### config.mk
export PLATFORM = ihp-sg13g2
export DESIGN_NAME = sata_prim_rx
export DESIGN_NICKNAME = d
export VERILOG_FILES = /design/src/rtl/sata_prims_pkg.sv /design/src/rtl/sata_prim_decode.sv /design/src/rtl/sata_prim_rx.sv
export SDC_FILE = /design/constraint.sdc
export NUM_CORES = 1
export LEC_CHECK = 0
export ABC_AREA = 1
export BUFFER_PORTS_ARGS = -buffer_cell sg13g2_buf_1
export CAP_MARGIN = 20
export CORE_MARGIN = 18
export CORE_UTILIZATION = 35
export DETAILED_ROUTE_END_ITERATION = 10
export GPL_TIMING_DRIVEN = 0
export SETUP_SLACK_MARGIN = 0.02
export SLEW_MARGIN = 25
export SYNTH_ARGS = -nofsm -noshare
export SYNTH_HDL_FRONTEND = slang
export SYNTH_SLANG_ARGS = --single-unit
### constraint.sdc
create_clock -name clk -period 1.7 [get_ports clk]
set_input_delay 0.34 -clock clk [delete_from_list [all_inputs] [get_ports clk]]
set_output_delay 0.34 -clock clk [all_outputs]
set_load 0.005 [all_outputs]
### src/rtl/sata_prims_pkg.sv
// Shared SATA primitive definitions: dword constants, prim_vec bit indices,
// receive-decoder state encoding and decode result struct.
package sata_prims_pkg;

    localparam int unsigned NUM_LINK_PRIMS = 16;
    localparam int unsigned DWORD_WIDTH    = 32;

    localparam logic [31:0] PRIM_ALIGN   = 32'h7B4A_4ABC;
    localparam logic [31:0] PRIM_CONT    = 32'h9999_AA7C;
    localparam logic [31:0] PRIM_SYNC    = 32'hB5B5_957C;
    localparam logic [31:0] PRIM_R_RDY   = 32'h4A4A_957C;
    localparam logic [31:0] PRIM_R_IP    = 32'h5555_B57C;
    localparam logic [31:0] PRIM_R_OK    = 32'h3535_B57C;
    localparam logic [31:0] PRIM_R_ERR   = 32'h5656_B57C;
    localparam logic [31:0] PRIM_SOF     = 32'h3737_B57C;
    localparam logic [31:0] PRIM_EOF     = 32'hD5D5_B57C;
    localparam logic [31:0] PRIM_X_RDY   = 32'h5757_B57C;
    localparam logic [31:0] PRIM_WTRM    = 32'h5858_B57C;
    localparam logic [31:0] PRIM_HOLD    = 32'hD5D5_AA7C;
    localparam logic [31:0] PRIM_HOLDA   = 32'h9595_AA7C;
    localparam logic [31:0] PRIM_DMAT    = 32'h3636_B57C;
    localparam logic [31:0] PRIM_PMREQ_P = 32'h1717_B57C;
    localparam logic [31:0] PRIM_PMREQ_S = 32'h7575_957C;
    localparam logic [31:0] PRIM_PMACK   = 32'h9595_957C;
    localparam logic [31:0] PRIM_PMNAK   = 32'hF5F5_957C;

    localparam int unsigned IDX_SYNC    = 0;
    localparam int unsigned IDX_R_RDY   = 1;
    localparam int unsigned IDX_R_IP    = 2;
    localparam int unsigned IDX_R_OK    = 3;
    localparam int unsigned IDX_R_ERR   = 4;
    localparam int unsigned IDX_SOF     = 5;
    localparam int unsigned IDX_EOF     = 6;
    localparam int unsigned IDX_X_RDY   = 7;
    localparam int unsigned IDX_WTRM    = 8;
    localparam int unsigned IDX_HOLD    = 9;
    localparam int unsigned IDX_HOLDA   = 10;
    localparam int unsigned IDX_DMAT    = 11;
    localparam int unsigned IDX_PMREQ_P = 12;
    localparam int unsigned IDX_PMREQ_S = 13;
    localparam int unsigned IDX_PMACK   = 14;
    localparam int unsigned IDX_PMNAK   = 15;

    typedef enum logic [1:0] {
        ST_NONE = 2'd0,
        ST_PRIM = 2'd1,
        ST_CONT = 2'd2
    } rx_state_e;

    typedef struct packed {
        logic                      is_align;
        logic                      is_cont;
        logic                      is_data;
        logic                      is_unknown;
        logic [NUM_LINK_PRIMS-1:0] onehot;
    } prim_dec_t;

endpackage

### src/rtl/sata_prim_decode.sv
// Combinational classifier: one PHY dword + charisk -> ALIGN/CONT/data/unknown
// flags and a one-hot link primitive.
module sata_prim_decode
    import sata_prims_pkg::*;
(
    input  logic [31:0] rx_data,
    input  logic [3:0]  rx_charisk,
    output prim_dec_t   dec_c
);

    always_comb begin
        dec_c = '0;
        if (rx_charisk == 4'b0000) begin
            dec_c.is_data = 1'b1;
        end else if (rx_charisk == 4'b0001) begin
            case (rx_data)
                PRIM_ALIGN:   dec_c.is_align              = 1'b1;
                PRIM_CONT:    dec_c.is_cont               = 1'b1;
                PRIM_SYNC:    dec_c.onehot[IDX_SYNC]      = 1'b1;
                PRIM_R_RDY:   dec_c.onehot[IDX_R_RDY]     = 1'b1;
                PRIM_R_IP:    dec_c.onehot[IDX_R_IP]      = 1'b1;
                PRIM_R_OK:    dec_c.onehot[IDX_R_OK]      = 1'b1;
                PRIM_R_ERR:   dec_c.onehot[IDX_R_ERR]     = 1'b1;
                PRIM_SOF:     dec_c.onehot[IDX_SOF]       = 1'b1;
                PRIM_EOF:     dec_c.onehot[IDX_EOF]       = 1'b1;
                PRIM_X_RDY:   dec_c.onehot[IDX_X_RDY]     = 1'b1;
                PRIM_WTRM:    dec_c.onehot[IDX_WTRM]      = 1'b1;
                PRIM_HOLD:    dec_c.onehot[IDX_HOLD]      = 1'b1;
                PRIM_HOLDA:   dec_c.onehot[IDX_HOLDA]     = 1'b1;
                PRIM_DMAT:    dec_c.onehot[IDX_DMAT]      = 1'b1;
                PRIM_PMREQ_P: dec_c.onehot[IDX_PMREQ_P]   = 1'b1;
                PRIM_PMREQ_S: dec_c.onehot[IDX_PMREQ_S]   = 1'b1;
                PRIM_PMACK:   dec_c.onehot[IDX_PMACK]     = 1'b1;
                PRIM_PMNAK:   dec_c.onehot[IDX_PMNAK]     = 1'b1;
                default:      dec_c.is_unknown            = 1'b1;
            endcase
        end else begin
            dec_c.is_unknown = 1'b1;
        end
    end

endmodule

### src/rtl/sata_prim_rx.sv
// SATA receive primitive decoder: registered one-hot primitive / data strobe
// with CONT expansion. Optional errored-dword counter: SATA_PRIM_RX_ERRCNT_EN.
module sata_prim_rx
    import sata_prims_pkg::*;
#(
    parameter int unsigned DATA_BYTE_WIDTH = 4,
    parameter int unsigned ERR_CNT_WIDTH   = 16
) (
    input  logic                         clk,
    input  logic                         rst_n,
    input  logic                         phy_ready,
    input  logic [DATA_BYTE_WIDTH*8-1:0] rx_data,
    input  logic [DATA_BYTE_WIDTH-1:0]   rx_charisk,
    input  logic [DATA_BYTE_WIDTH-1:0]   rx_err,
    output logic [NUM_LINK_PRIMS-1:0]    prim_vec,
    output logic                         data_valid,
    output logic [DATA_BYTE_WIDTH*8-1:0] data_out,
    output logic                         dword_err,
    output logic                         align_det,
    output logic                         unknown_prim,
    output logic                         cont_active,
    output logic [ERR_CNT_WIDTH-1:0]     err_cnt
);

    if (DATA_BYTE_WIDTH != 4) begin : g_width_check
        $error("sata_prim_rx: only DATA_BYTE_WIDTH=4 is supported");
    end

    prim_dec_t                 dec_c;
    rx_state_e                 state;
    logic [NUM_LINK_PRIMS-1:0] last_prim;

    sata_prim_decode u_decode (
        .rx_data    (rx_data),
        .rx_charisk (rx_charisk),
        .dec_c      (dec_c)
    );

    // Classification FSM; last_prim is zero exactly when state is ST_NONE.
    always_ff @(posedge clk or negedge rst_n) begin
        if (!rst_n) begin
            state        <= ST_NONE;
            last_prim    <= '0;
            prim_vec     <= '0;
            data_valid   <= 1'b0;
            data_out     <= '0;
            dword_err    <= 1'b0;
            align_det    <= 1'b0;
            unknown_prim <= 1'b0;
            cont_active  <= 1'b0;
        end else begin
            prim_vec     <= '0;
            data_valid   <= 1'b0;
            data_out     <= '0;
            dword_err    <= 1'b0;
            align_det    <= 1'b0;
            unknown_prim <= 1'b0;
            cont_active  <= 1'b0;
            if (!phy_ready) begin
                state     <= ST_NONE;
                last_prim <= '0;
            end else begin
                dword_err   <= |rx_err;
                cont_active <= (state == ST_CONT);
                if (dec_c.is_align) begin
                    align_det <= 1'b1;
                end else if (|dec_c.onehot) begin
                    prim_vec    <= dec_c.onehot;
                    last_prim   <= dec_c.onehot;
                    state       <= ST_PRIM;
                    cont_active <= 1'b0;
                end else begin
                    case (state)
                        ST_CONT: begin
                            // Scrambled junk between CONT and the next primitive.
                            prim_vec <= last_prim;
                        end
                        ST_PRIM: begin
                            if (dec_c.is_cont) begin
                                prim_vec    <= last_prim;
                                state       <= ST_CONT;
                                cont_active <= 1'b1;
                            end else if (dec_c.is_data) begin
                                data_valid <= 1'b1;
                                data_out   <= rx_data;
                                state      <= ST_NONE;
                                last_prim  <= '0;
                            end else begin
                                unknown_prim <= 1'b1;
                            end
                        end
                        default: begin
                            // CONT with no preceding primitive is dropped silently.
                            if (dec_c.is_data) begin
                                data_valid <= 1'b1;
                                data_out   <= rx_data;
                            end else if (dec_c.is_unknown) begin
                                unknown_prim <= 1'b1;
                            end
                        end
                    endcase
                end
            end
        end
    end

`ifdef SATA_PRIM_RX_ERRCNT_EN
    // Saturating count of errored dwords seen while the link is up.
    always_ff @(posedge clk or negedge rst_n) begin
        if (!rst_n) begin
            err_cnt <= '0;
        end else if (phy_ready && (|rx_err) && (err_cnt != '1)) begin
            err_cnt <= err_cnt + ERR_CNT_WIDTH'(1);
        end
    end
`else
    assign err_cnt = '0;
`endif

endmodule

### After elaboration in Yosys (flattened, before gate mapping)

Cells that the tools add are included.

| operators by class | value |
|---|---|
| equal/unequal tests | 26 |
| reduce and logical (&&, ||, !) cells | 6 |
| multiplexer cells | 70 |

Operators by type and width:

| operator | count |
|---|---|
| 32-bit by 31-bit == test with 1-bit output (second input constant) | 7 |
| 32-bit == test (second input constant) | 7 |
| 16-bit two-way mux | 11 |
| 32-bit two-way mux | 5 |
| 32-bit by 30-bit == test with 1-bit output (second input constant) | 3 |
| 32-bit case mux with 2 select lines | 1 |
| 1-bit two-way mux | 41 |
| 32-bit by 29-bit == test with 1-bit output (second input constant) | 1 |
| 16-bit case mux with 2 select lines | 1 |
| 18-bit OR reduction | 1 |
| 17-bit two-way mux | 1 |
| 2-bit two-way mux | 8 |
| 16-bit OR reduction | 1 |
| 3-bit by 1-bit inequality test with 1-bit output (second input constant) | 2 |
| 4-bit by 1-bit == test with 1-bit output (second input constant) | 1 |
| 4-bit zero test | 1 |
| 4-bit by 1-bit inequality test with 1-bit output (second input constant) | 1 |
| 1-bit case mux with 2 select lines | 2 |
| 4-bit AND reduction | 1 |
| 4-bit OR reduction | 1 |
| 3-bit by 2-bit inequality test with 1-bit output (second input constant) | 1 |
| 3-bit AND reduction | 1 |
| 2-bit by 1-bit == test with 1-bit output (second input constant) | 1 |
| 2-bit == test (second input constant) | 1 |
| 2-bit inequality test (second input constant) | 1 |

| storage, ports and cells | value |
|---|---|
| output and inout port bits | 69 |
| register bits | 71 |
| bits of input ports | 43 |
| word-level logic and storage cells | 111 |

### Longest topological paths before layout

Gate-level depths: netlist of run 1.

| depth | value |
|---|---|
| depth after elaboration | 11 |
| mapped depth | 18 |
| mapped depth without buffers | 17 |

### Modules after synthesis

From an unflattened synthesis of run 1, not the netlist that was laid out.

| unflattened totals | value |
|---|---|
| cells, all modules | 441 |
| area total of the unflattened synthesis | 6658.8 µm² |

By module, submodules not included:

| module | cells each | instances | area an instance (µm²) | sequential area each (µm²) |
|---|---|---|---|---|
| sata_prim_rx | 259 | 1 | 5167.4 | 3478.2 |
| sata_prim_decode | 182 | 1 | 1491.4 | 0.0 |

### Least setup slack after synthesis of run 1

Ideal clock, no wire load.

| timing | value |
|---|---|
| path type | input -> register |
| start point | input rx_data[17] |
| end point | register last_prim[10] |
| setup time | 0.118 ns |
| data required time | 1.582 ns |
| arrival | 1.468 ns |
| buffers on the path | 1 |
| slack | 0.114 ns |
| cell stages on the path | 15 |
| cell sequence | nor2_2 nor2b_2 nand2_2 nor3_2 nand2_1 nand2_1 nor2_1 nor2b_1 nand2_1 nand2_2 nand3_1 nand2_2 buf_8 nand2_2 nand2_2 |

| between the ends | value |
|---|---|
| cells in the longest elaborated chain, start to end | 8 |
| elaborated cells on any way between the ends | 49 |

RTL lines:

| what | line | text |
|---|---|---|
| from (decl) | sata_prim_rx.sv:12 | `input logic [DATA_BYTE_WIDTH*8-1:0] rx_data,` |
| 32-bit == test (tied with other cells) | sata_prim_decode.sv:16 | `case (rx_data)` |
| 1-bit two-way mux | sata_prim_decode.sv:16 |  |
| 16-bit two-way mux | sata_prim_decode.sv:15 | `end else if (rx_charisk == 4'b0001) begin` |
| 17-bit two-way mux | sata_prim_decode.sv:13 | `if (rx_charisk == 4'b0000) begin` |
| 16-bit OR reduction | sata_prim_rx.sv:67 | `end else if (\|dec_c.onehot) begin` |
| 16-bit two-way mux | sata_prim_rx.sv:67 |  |
| 16-bit two-way mux | sata_prim_rx.sv:65 | `if (dec_c.is_align) begin` |
| 16-bit two-way mux | sata_prim_rx.sv:59 | `if (!phy_ready) begin` |
| to (signal assigned) | sata_prim_rx.sv:69 | `last_prim <= dec_c.onehot;` |
| to (decl) | sata_prim_rx.sv:31 | `logic [NUM_LINK_PRIMS-1:0] last_prim;` |

Several ways; a longest one is shown, not always the timed one. The select of a mux whose other input is x is not followed.
A chain may end at the register's enable or synchronous reset.

### Final worst setup path of run 1

| timing | value |
|---|---|
| start point | input rx_data[6] |
| end point | register last_prim[8] |

Same word-level chain as after synthesis.

==> results.sh, run 1 <==
export IMPL_startpoint="rx_data[6]"
export IMPL_grt_pass1_wl_um=24300
export IMPL_regArea_um2=3480
export IMPL_worst_path_max_fanout=8
export IMPL_overflow=0
export IMPL_worstPathRequired_ns=1.92
export IMPL_crit_chain="buf_1 -> nand2_1 -> nor2_2 -> nand3_1 -> buf_1 -> nor2_2 -> nand3_1 -> nand2_1 -> nor2_1 -> nand2_1 -> nor2_1 -> nor2b_2 -> nor3_1 -> nor2b_1 -> nand2_2 -> buf_8 -> buf_8 -> nand2_2 -> nand2_2"
export IMPL_grt_pass1_vias=3570
export IMPL_wirelength_um=15600
export IMPL_worstHoldEndpoint="data_out[0]"
export IMPL_wl_per_cell_um=24.1
export IMPL_firstDrtPassIters=4
export IMPL_final_nets=686
export IMPL_hold_path_startpoint="rx_data[0]"
export IMPL_r2r_end="data_out[20]"
export IMPL_core_um2=18800
export IMPL_detail_route_antenna_nets=0
export IMPL_viasPerCell=5.54
export IMPL_power_density_nw_per_um2=429
export IMPL_seq_area_frac_synth=0.516
export IMPL_post_dp_hpwl_um=12500
export IMPL_slew_violations=0
export IMPL_drive_gt1_frac=0.162
export IMPL_root_buffer="buf_4"
export IMPL_die_w_um=175
export IMPL_cpMaxStageDelayCell="nand3_1"
export IMPL_cts_clk_slew_worst_paths_ns=0.03
export IMPL_relSlewSlack=0.873
export IMPL_worst_pin_slew_ns=0.317
export IMPL_fin_util=0.451
export IMPL_place_inst=597
export IMPL_fin_cells=650
export IMPL_h_tree_depth=4
export IMPL_crit_family="simple AND/OR/NAND/NOR gates"
export IMPL_drc_errors=0
export IMPL_final_common_cell="buf_1"
export IMPL_mostFrequentLayoutCells="162 x buf_1, 84 x nand2_1, 71 x dfrbpq_1"
export IMPL_cts_tree="done"
export IMPL_peakVddDrop_mv=3.56
export IMPL_crit_path_start_kind="input pin"
export IMPL_antenna_cells=0
export IMPL_taps=0
export IMPL_hold_violations=0
export IMPL_endpoint_kind="register"
export IMPL_finalPower_mw=3.64
export IMPL_synthCells=462
export IMPL_fin_skew_ns=0.00376
export IMPL_tns_ns=0
export IMPL_fin_ws_ns=0.0661
export IMPL_crit_buf_inv=4
export IMPL_vias=3601
export IMPL_metal2Wirelength_um=8520
export IMPL_drtIter0Drc=201
export IMPL_die_y_um=175
export IMPL_final_cell_area_um2=8490
export IMPL_io_pins=112
export IMPL_worst_r2r_path_depth=7
export IMPL_placed_area_um2=7730
export IMPL_setup_viol=0
export IMPL_dp_slack_ns=-0.574
export IMPL_status="finished, violations left"
export IMPL_syn_to_final_growth_pct=25.8
export IMPL_cts_buffer_depth=2
export IMPL_hold_path_class="input pin to register"
export IMPL_crit_type="input pin to register"
export IMPL_clock_sinks=71
export IMPL_synth_seq_cells=71
export IMPL_drv_fanout=1
export IMPL_r2r_start="state[0]"
export IMPL_violations="fanout limit"
export IMPL_multi_input_area_um2=2770
export IMPL_rows=36
export IMPL_gp_congestion=0.561
export IMPL_grt_max_degree=17
export IMPL_p_leak_nw=677
export IMPL_fin_crit_ns=1.63
export IMPL_fin_crit_sh=0.961
export IMPL_rrSetupSlack_ns=0.58
export IMPL_cts_buffers=17
export IMPL_port_buffers=95
export IMPL_max_freq_mhz=612
export IMPL_start_util=0.359
export IMPL_ctsHoldBuffers=0
export IMPL_worst_ep_arrival_time_ns=1.85
export IMPL_fillers=1162
export IMPL_grt_usage=0.0701
export IMPL_max_stage_delay_ns=0.14
export IMPL_wl_metal3_um=6540
export IMPL_synth_distinct_cells=25
export IMPL_maxCapViolations=0
export IMPL_ys_warn_count=1
export IMPL_dieArea_um2=30600
export IMPL_antenna_found_initial=0
export IMPL_metal4_length_um=593
export IMPL_min_delay_path_depth=3
export IMPL_holdWs_ns=0.159
export IMPL_synth_area_um2=6750
export IMPL_clk_latency_ns=0.34
export IMPL_avgSynthCellArea_um2=14.6
## how the worst max path moves through the flow
stage / endpoint / slack (ns) / depth (start not counted)
finish: last_prim[8] / 0.07 / 19
global route: last_prim[8] / -0.02 / 20
CTS: last_prim[8] / 0.02 / 20
detailed placement: last_prim[8] / -0.57 / 20
global placement: prim_vec[14] / -0.57 / 1
floorplan: last_prim[10] / 0.11 / 15
## power breakdown
group / total (mW) / switching (mW) / internal, mW
Clock: 1.20 / 0.473 / 0.725
Combinational: 0.173 / 0.112 / 0.0608
Sequential: 2.27 / 0.00129 / 2.27
## layout make-up
class,instances,share of cell area
repair buffers,147,0.136
tie cells,16,0.0137
plain buffers,30,0.0282
multi-input cells,311,0.326
inverters,49,0.0348
clock buffers,17,0.0462
flip-flops and latches,71,0.410
clock inverters,9,0.00577
## synthesized netlist by cell type, drive strengths merged
cell type | number | share of area
a21oi | 17 | 0.023
and2 | 1 | 0.0013
and3 | 1 | 0.0019
buf | 30 | 0.036
dfrbpq | 71 | 0.52
inv | 49 | 0.044
nand2 | 115 | 0.14
nand2b | 3 | 0.0040
nand3 | 51 | 0.069
nand4 | 7 | 0.011
nor2 | 73 | 0.084
nor2b | 21 | 0.030
nor3 | 17 | 0.033
nor4 | 2 | 0.0032
o21ai | 2 | 0.0027
or4 | 1 | 0.0022
tielo | 1 | 0.0011
## worst min-delay path: cells and delay by family
family	cells	cell delay, ns
simple gates	1	0.03
buf+inv	2	0.09
## per-layer routing
| metal | part of all wire | up-vias | global-route usage |
|---|---|---|---|
| Metal1 | - | 1853 | - |
| Metal2 | 0.54 | 1657 | 0.186 |
| Metal3 | 0.42 | 91 | 0.104 |
| Metal4 | 0.038 | 0 | 0 |
| Metal5 | 0 | - | 0 |
## flip-flops by register name, summed over array words and instances (netlist names), 2 cells and up
name / count
data_out: 32
last_prim: 16
prim_vec: 16
state: 2
## kinds of logic (layout without fill, tap and decap cells)
logic type / count (synthesis) / in the layout / synth area share
buffers and inverters: 79 / 252 / 0.0791
flip-flops: 71 / 71 / 0.516
AO/OA/AOI/OAI: 19 / 19 / 0.0256
AND/OR/NAND/NOR: 292 / 292 / 0.379
other: 1 / 16 / 0.00108
## repair_timing
item                                    4_1_cts  5_1_grt
pin swaps                                     3       14
cloned                                        0        0
resized for setup                             5       18
setup buffers                                 6       21
endpoints found under the setup margin       16       24
Note: power is estimated with default switching activity, not from simulation.
==> inputs of run 2 (changes only) <==
--- a/config.mk
+++ b/config.mk
@@ -6,11 +6,11 @@
 export NUM_CORES = 1
 export LEC_CHECK = 0
 export ABC_AREA = 1
-export BUFFER_PORTS_ARGS = -buffer_cell sg13g2_buf_1
 export CAP_MARGIN = 20
 export CORE_MARGIN = 18
 export CORE_UTILIZATION = 35
 export DETAILED_ROUTE_END_ITERATION = 10
+export DONT_BUFFER_PORTS = 1
 export GPL_TIMING_DRIVEN = 0
 export SETUP_SLACK_MARGIN = 0.02
 export SLEW_MARGIN = 25
==> results.sh, run 2 (same netlist as run 1, synthesis figures left out) <==
export IMPL_wirelength_um=14500
export IMPL_placed_area_um2=6950
export IMPL_dieArea_um2=30600
export IMPL_hold_path_class="input pin to register"
export IMPL_drc_errors=0
export IMPL_die_y_um=175
export IMPL_overflow=0
export IMPL_fin_util=0.401
export IMPL_multi_input_area_um2=2750
export IMPL_p_sw_mw=0.529
export IMPL_r2r_start="state[0]"
export IMPL_fin_crit_sh=0.931
export IMPL_h_tree_depth=4
export IMPL_gp_congestion=0.554
export IMPL_rrSetupSlack_ns=0.48
export IMPL_syn_to_final_growth_pct=11.8
export IMPL_internal_power_mw=3.03
export IMPL_worstPathRequired_ns=1.92
export IMPL_drv_fanout=1
export IMPL_grt_max_degree=72
export IMPL_port_buffers=0
export IMPL_rows=36
export IMPL_crit_family="simple AND/OR/NAND/NOR gates"
export IMPL_top_register="data_out"
export IMPL_cts_tree="done"
export IMPL_violations="fanout limit"
export IMPL_status="finished, violations left"
export IMPL_fin_crit_ns=1.58
export IMPL_root_buffer="buf_4"
export IMPL_dp_slack_ns=-0.492
export IMPL_worst_pin_slew_ns=0.339
export IMPL_start_util=0.359
export IMPL_final_cell_area_um2=7540
export IMPL_worstHoldEndpoint="data_out[7]"
export IMPL_relSlewSlack=0.865
export IMPL_regArea_um2=3480
export IMPL_swShare=0.149
export IMPL_cpMaxStageDelayCell="nor3_2"
export IMPL_fin_skew_ns=0.00583
export IMPL_antenna_found_initial=0
export IMPL_clkPwrFrac=0.334
export IMPL_post_dp_hpwl_um=11300
export IMPL_cts_buffers=17
export IMPL_endpoint_kind="register"
export IMPL_die_w_um=175
export IMPL_crit_chain="inv_2 -> nand2_1 -> nor2_2 -> nand2_2 -> nor3_2 -> buf_1 -> nand2_1 -> nand2_1 -> nor2_1 -> nand2_1 -> nor2b_1 -> nand2_1 -> nand2_2 -> buf_8 -> nand3_1 -> nand2_2 -> buf_8 -> buf_4 -> nand2_2 -> nand2_2"
export IMPL_fin_ws_ns=0.118
export IMPL_worst_r2r_path_depth=9
export IMPL_clk_latency_ns=0.33
export IMPL_taps=0
export IMPL_crit_path_start_kind="input pin"
export IMPL_slew_violations=0
export IMPL_hold_violations=0
export IMPL_clock_sinks=71
export IMPL_max_stage_delay_ns=0.18
export IMPL_mostFrequentLayoutCells="86 x nand2_1, 71 x dfrbpq_1, 61 x nor2_1"
export IMPL_p_leak_nw=732
export IMPL_cts_clk_slew_worst_paths_ns=0.03
export IMPL_r2r_end="prim_vec[14]"
export IMPL_ctsHoldBuffers=0
export IMPL_vias=3155
export IMPL_worst_ep_arrival_time_ns=1.80
export IMPL_rsz0062_at_grt="no"
export IMPL_core_um2=18800
export IMPL_fillers=1189
export IMPL_seqPwrFrac=0.639
export IMPL_grt_pass1_wl_um=22200
export IMPL_final_nets=565
export IMPL_grt_usage=0.0660
export IMPL_pwr_share_comb=0.027
export IMPL_finalPower_mw=3.56
export IMPL_setup_viol=0
export IMPL_worst_path_max_fanout=8
export IMPL_cts_buffer_depth=2
export IMPL_crit_type="input pin to register"
export IMPL_crit_buf_inv=5
export IMPL_drtIter0Drc=161
export IMPL_power_density_nw_per_um2=472
export IMPL_max_freq_mhz=632
export IMPL_firstDrtPassIters=6
export IMPL_peakVddDrop_mv=9.59
export IMPL_wl_per_cell_um=27.3
export IMPL_detail_route_antenna_nets=0
export IMPL_largest_reg_flops=32
export IMPL_io_pins=112
export IMPL_viasPerCell=5.96
export IMPL_reg_largest_list="data_out x32, last_prim x16, prim_vec x16"
export IMPL_antenna_cells=0
export IMPL_grt_pass1_vias=3180
export IMPL_tns_ns=0
export IMPL_final_common_cell="nand2_1"
export IMPL_maxCapViolations=0
export IMPL_drive_gt1_frac=0.180
export IMPL_min_delay_path_depth=2
export IMPL_hold_path_startpoint="rx_data[7]"
==> run 2: changes by cell type in the layout (fill, tap and decap cells not counted), moves of 2 or more <==
cell     delta
buf_1     -117
buf_2       -2
buf_8       -3
nand2_1     +2
nand2_2     -2
==> run 2: power groups by stage <==
stage / sequential [mW] / clock [mW] / combinational, mW
finish: 2.27 / 1.19 / 0.0975
global route: 2.27 / 1.29 / 0.112
CTS: 2.27 / 1.21 / 0.0932
detailed placement: 2.30 / 0 / 0.0916
global placement: 2.30 / 0 / 0.0872
floorplan: 2.29 / 0 / 0.0719
==> run 2: timing repair <==
action | 4_1_cts | 5_1_grt
pin swaps | 2 | 5
setup endpoints to repair | 12 | 22
setup buffers | 5 | 8
gates resized for setup | 4 | 9
==> run 2: layout make-up <==
class | count | share of cell area
sequential | 71 | 0.461
multi-input combinational | 311 | 0.364
clock buffer | 17 | 0.0520
inverter | 49 | 0.0390
buffer | 30 | 0.0318
timing repair buffer | 26 | 0.0301
tie | 16 | 0.0154
clock inverter | 9 | 0.00650
==> run 2: routing by layer <==
metal | GRT usage | share of wire | wire length (um) | vias up
Metal3 | 0.0998 | 0.43 | 6180 | 71
Metal1 | - | - | - | 1609
Metal2 | 0.173 | 0.55 | 7930 | 1475
Metal4 | 0 | 0.024 | 350 | 0
Metal5 | 0 | 0 | 0 | -
==> run 2: worst max-delay path by stage <==
stage                              from  depth (start not counted)            end
final                        rx_data[1]                         20   last_prim[9]
after global routing         rx_data[1]                         19   last_prim[9]
after CTS                    rx_data[8]                         18   last_prim[9]
after detailed placement    rx_data[22]                         19   last_prim[9]
after global placement    rx_charisk[1]                         11   prim_vec[14]
after floorplan             rx_data[17]                         15  last_prim[10]
==> run 2: through the flow <==
stage / hold WS [ns] / cells
after floorplan: 0.265 / 477
after global placement: 0.275 / 477
after detailed placement: 0.279 / 490
after CTS: 0.0661 / 521
after global routing: 0.0456 / 529
final: 0.0865 / 529
==> run 2: worst register-to-register path: cells and delay by family, from the launching register on <==
family | cells | stage delay, ns
simple gates | 2 | 0.20
compound gates | 2 | 0.20
flops | 1 | 0.18
buf+inv | 5 | 0.49
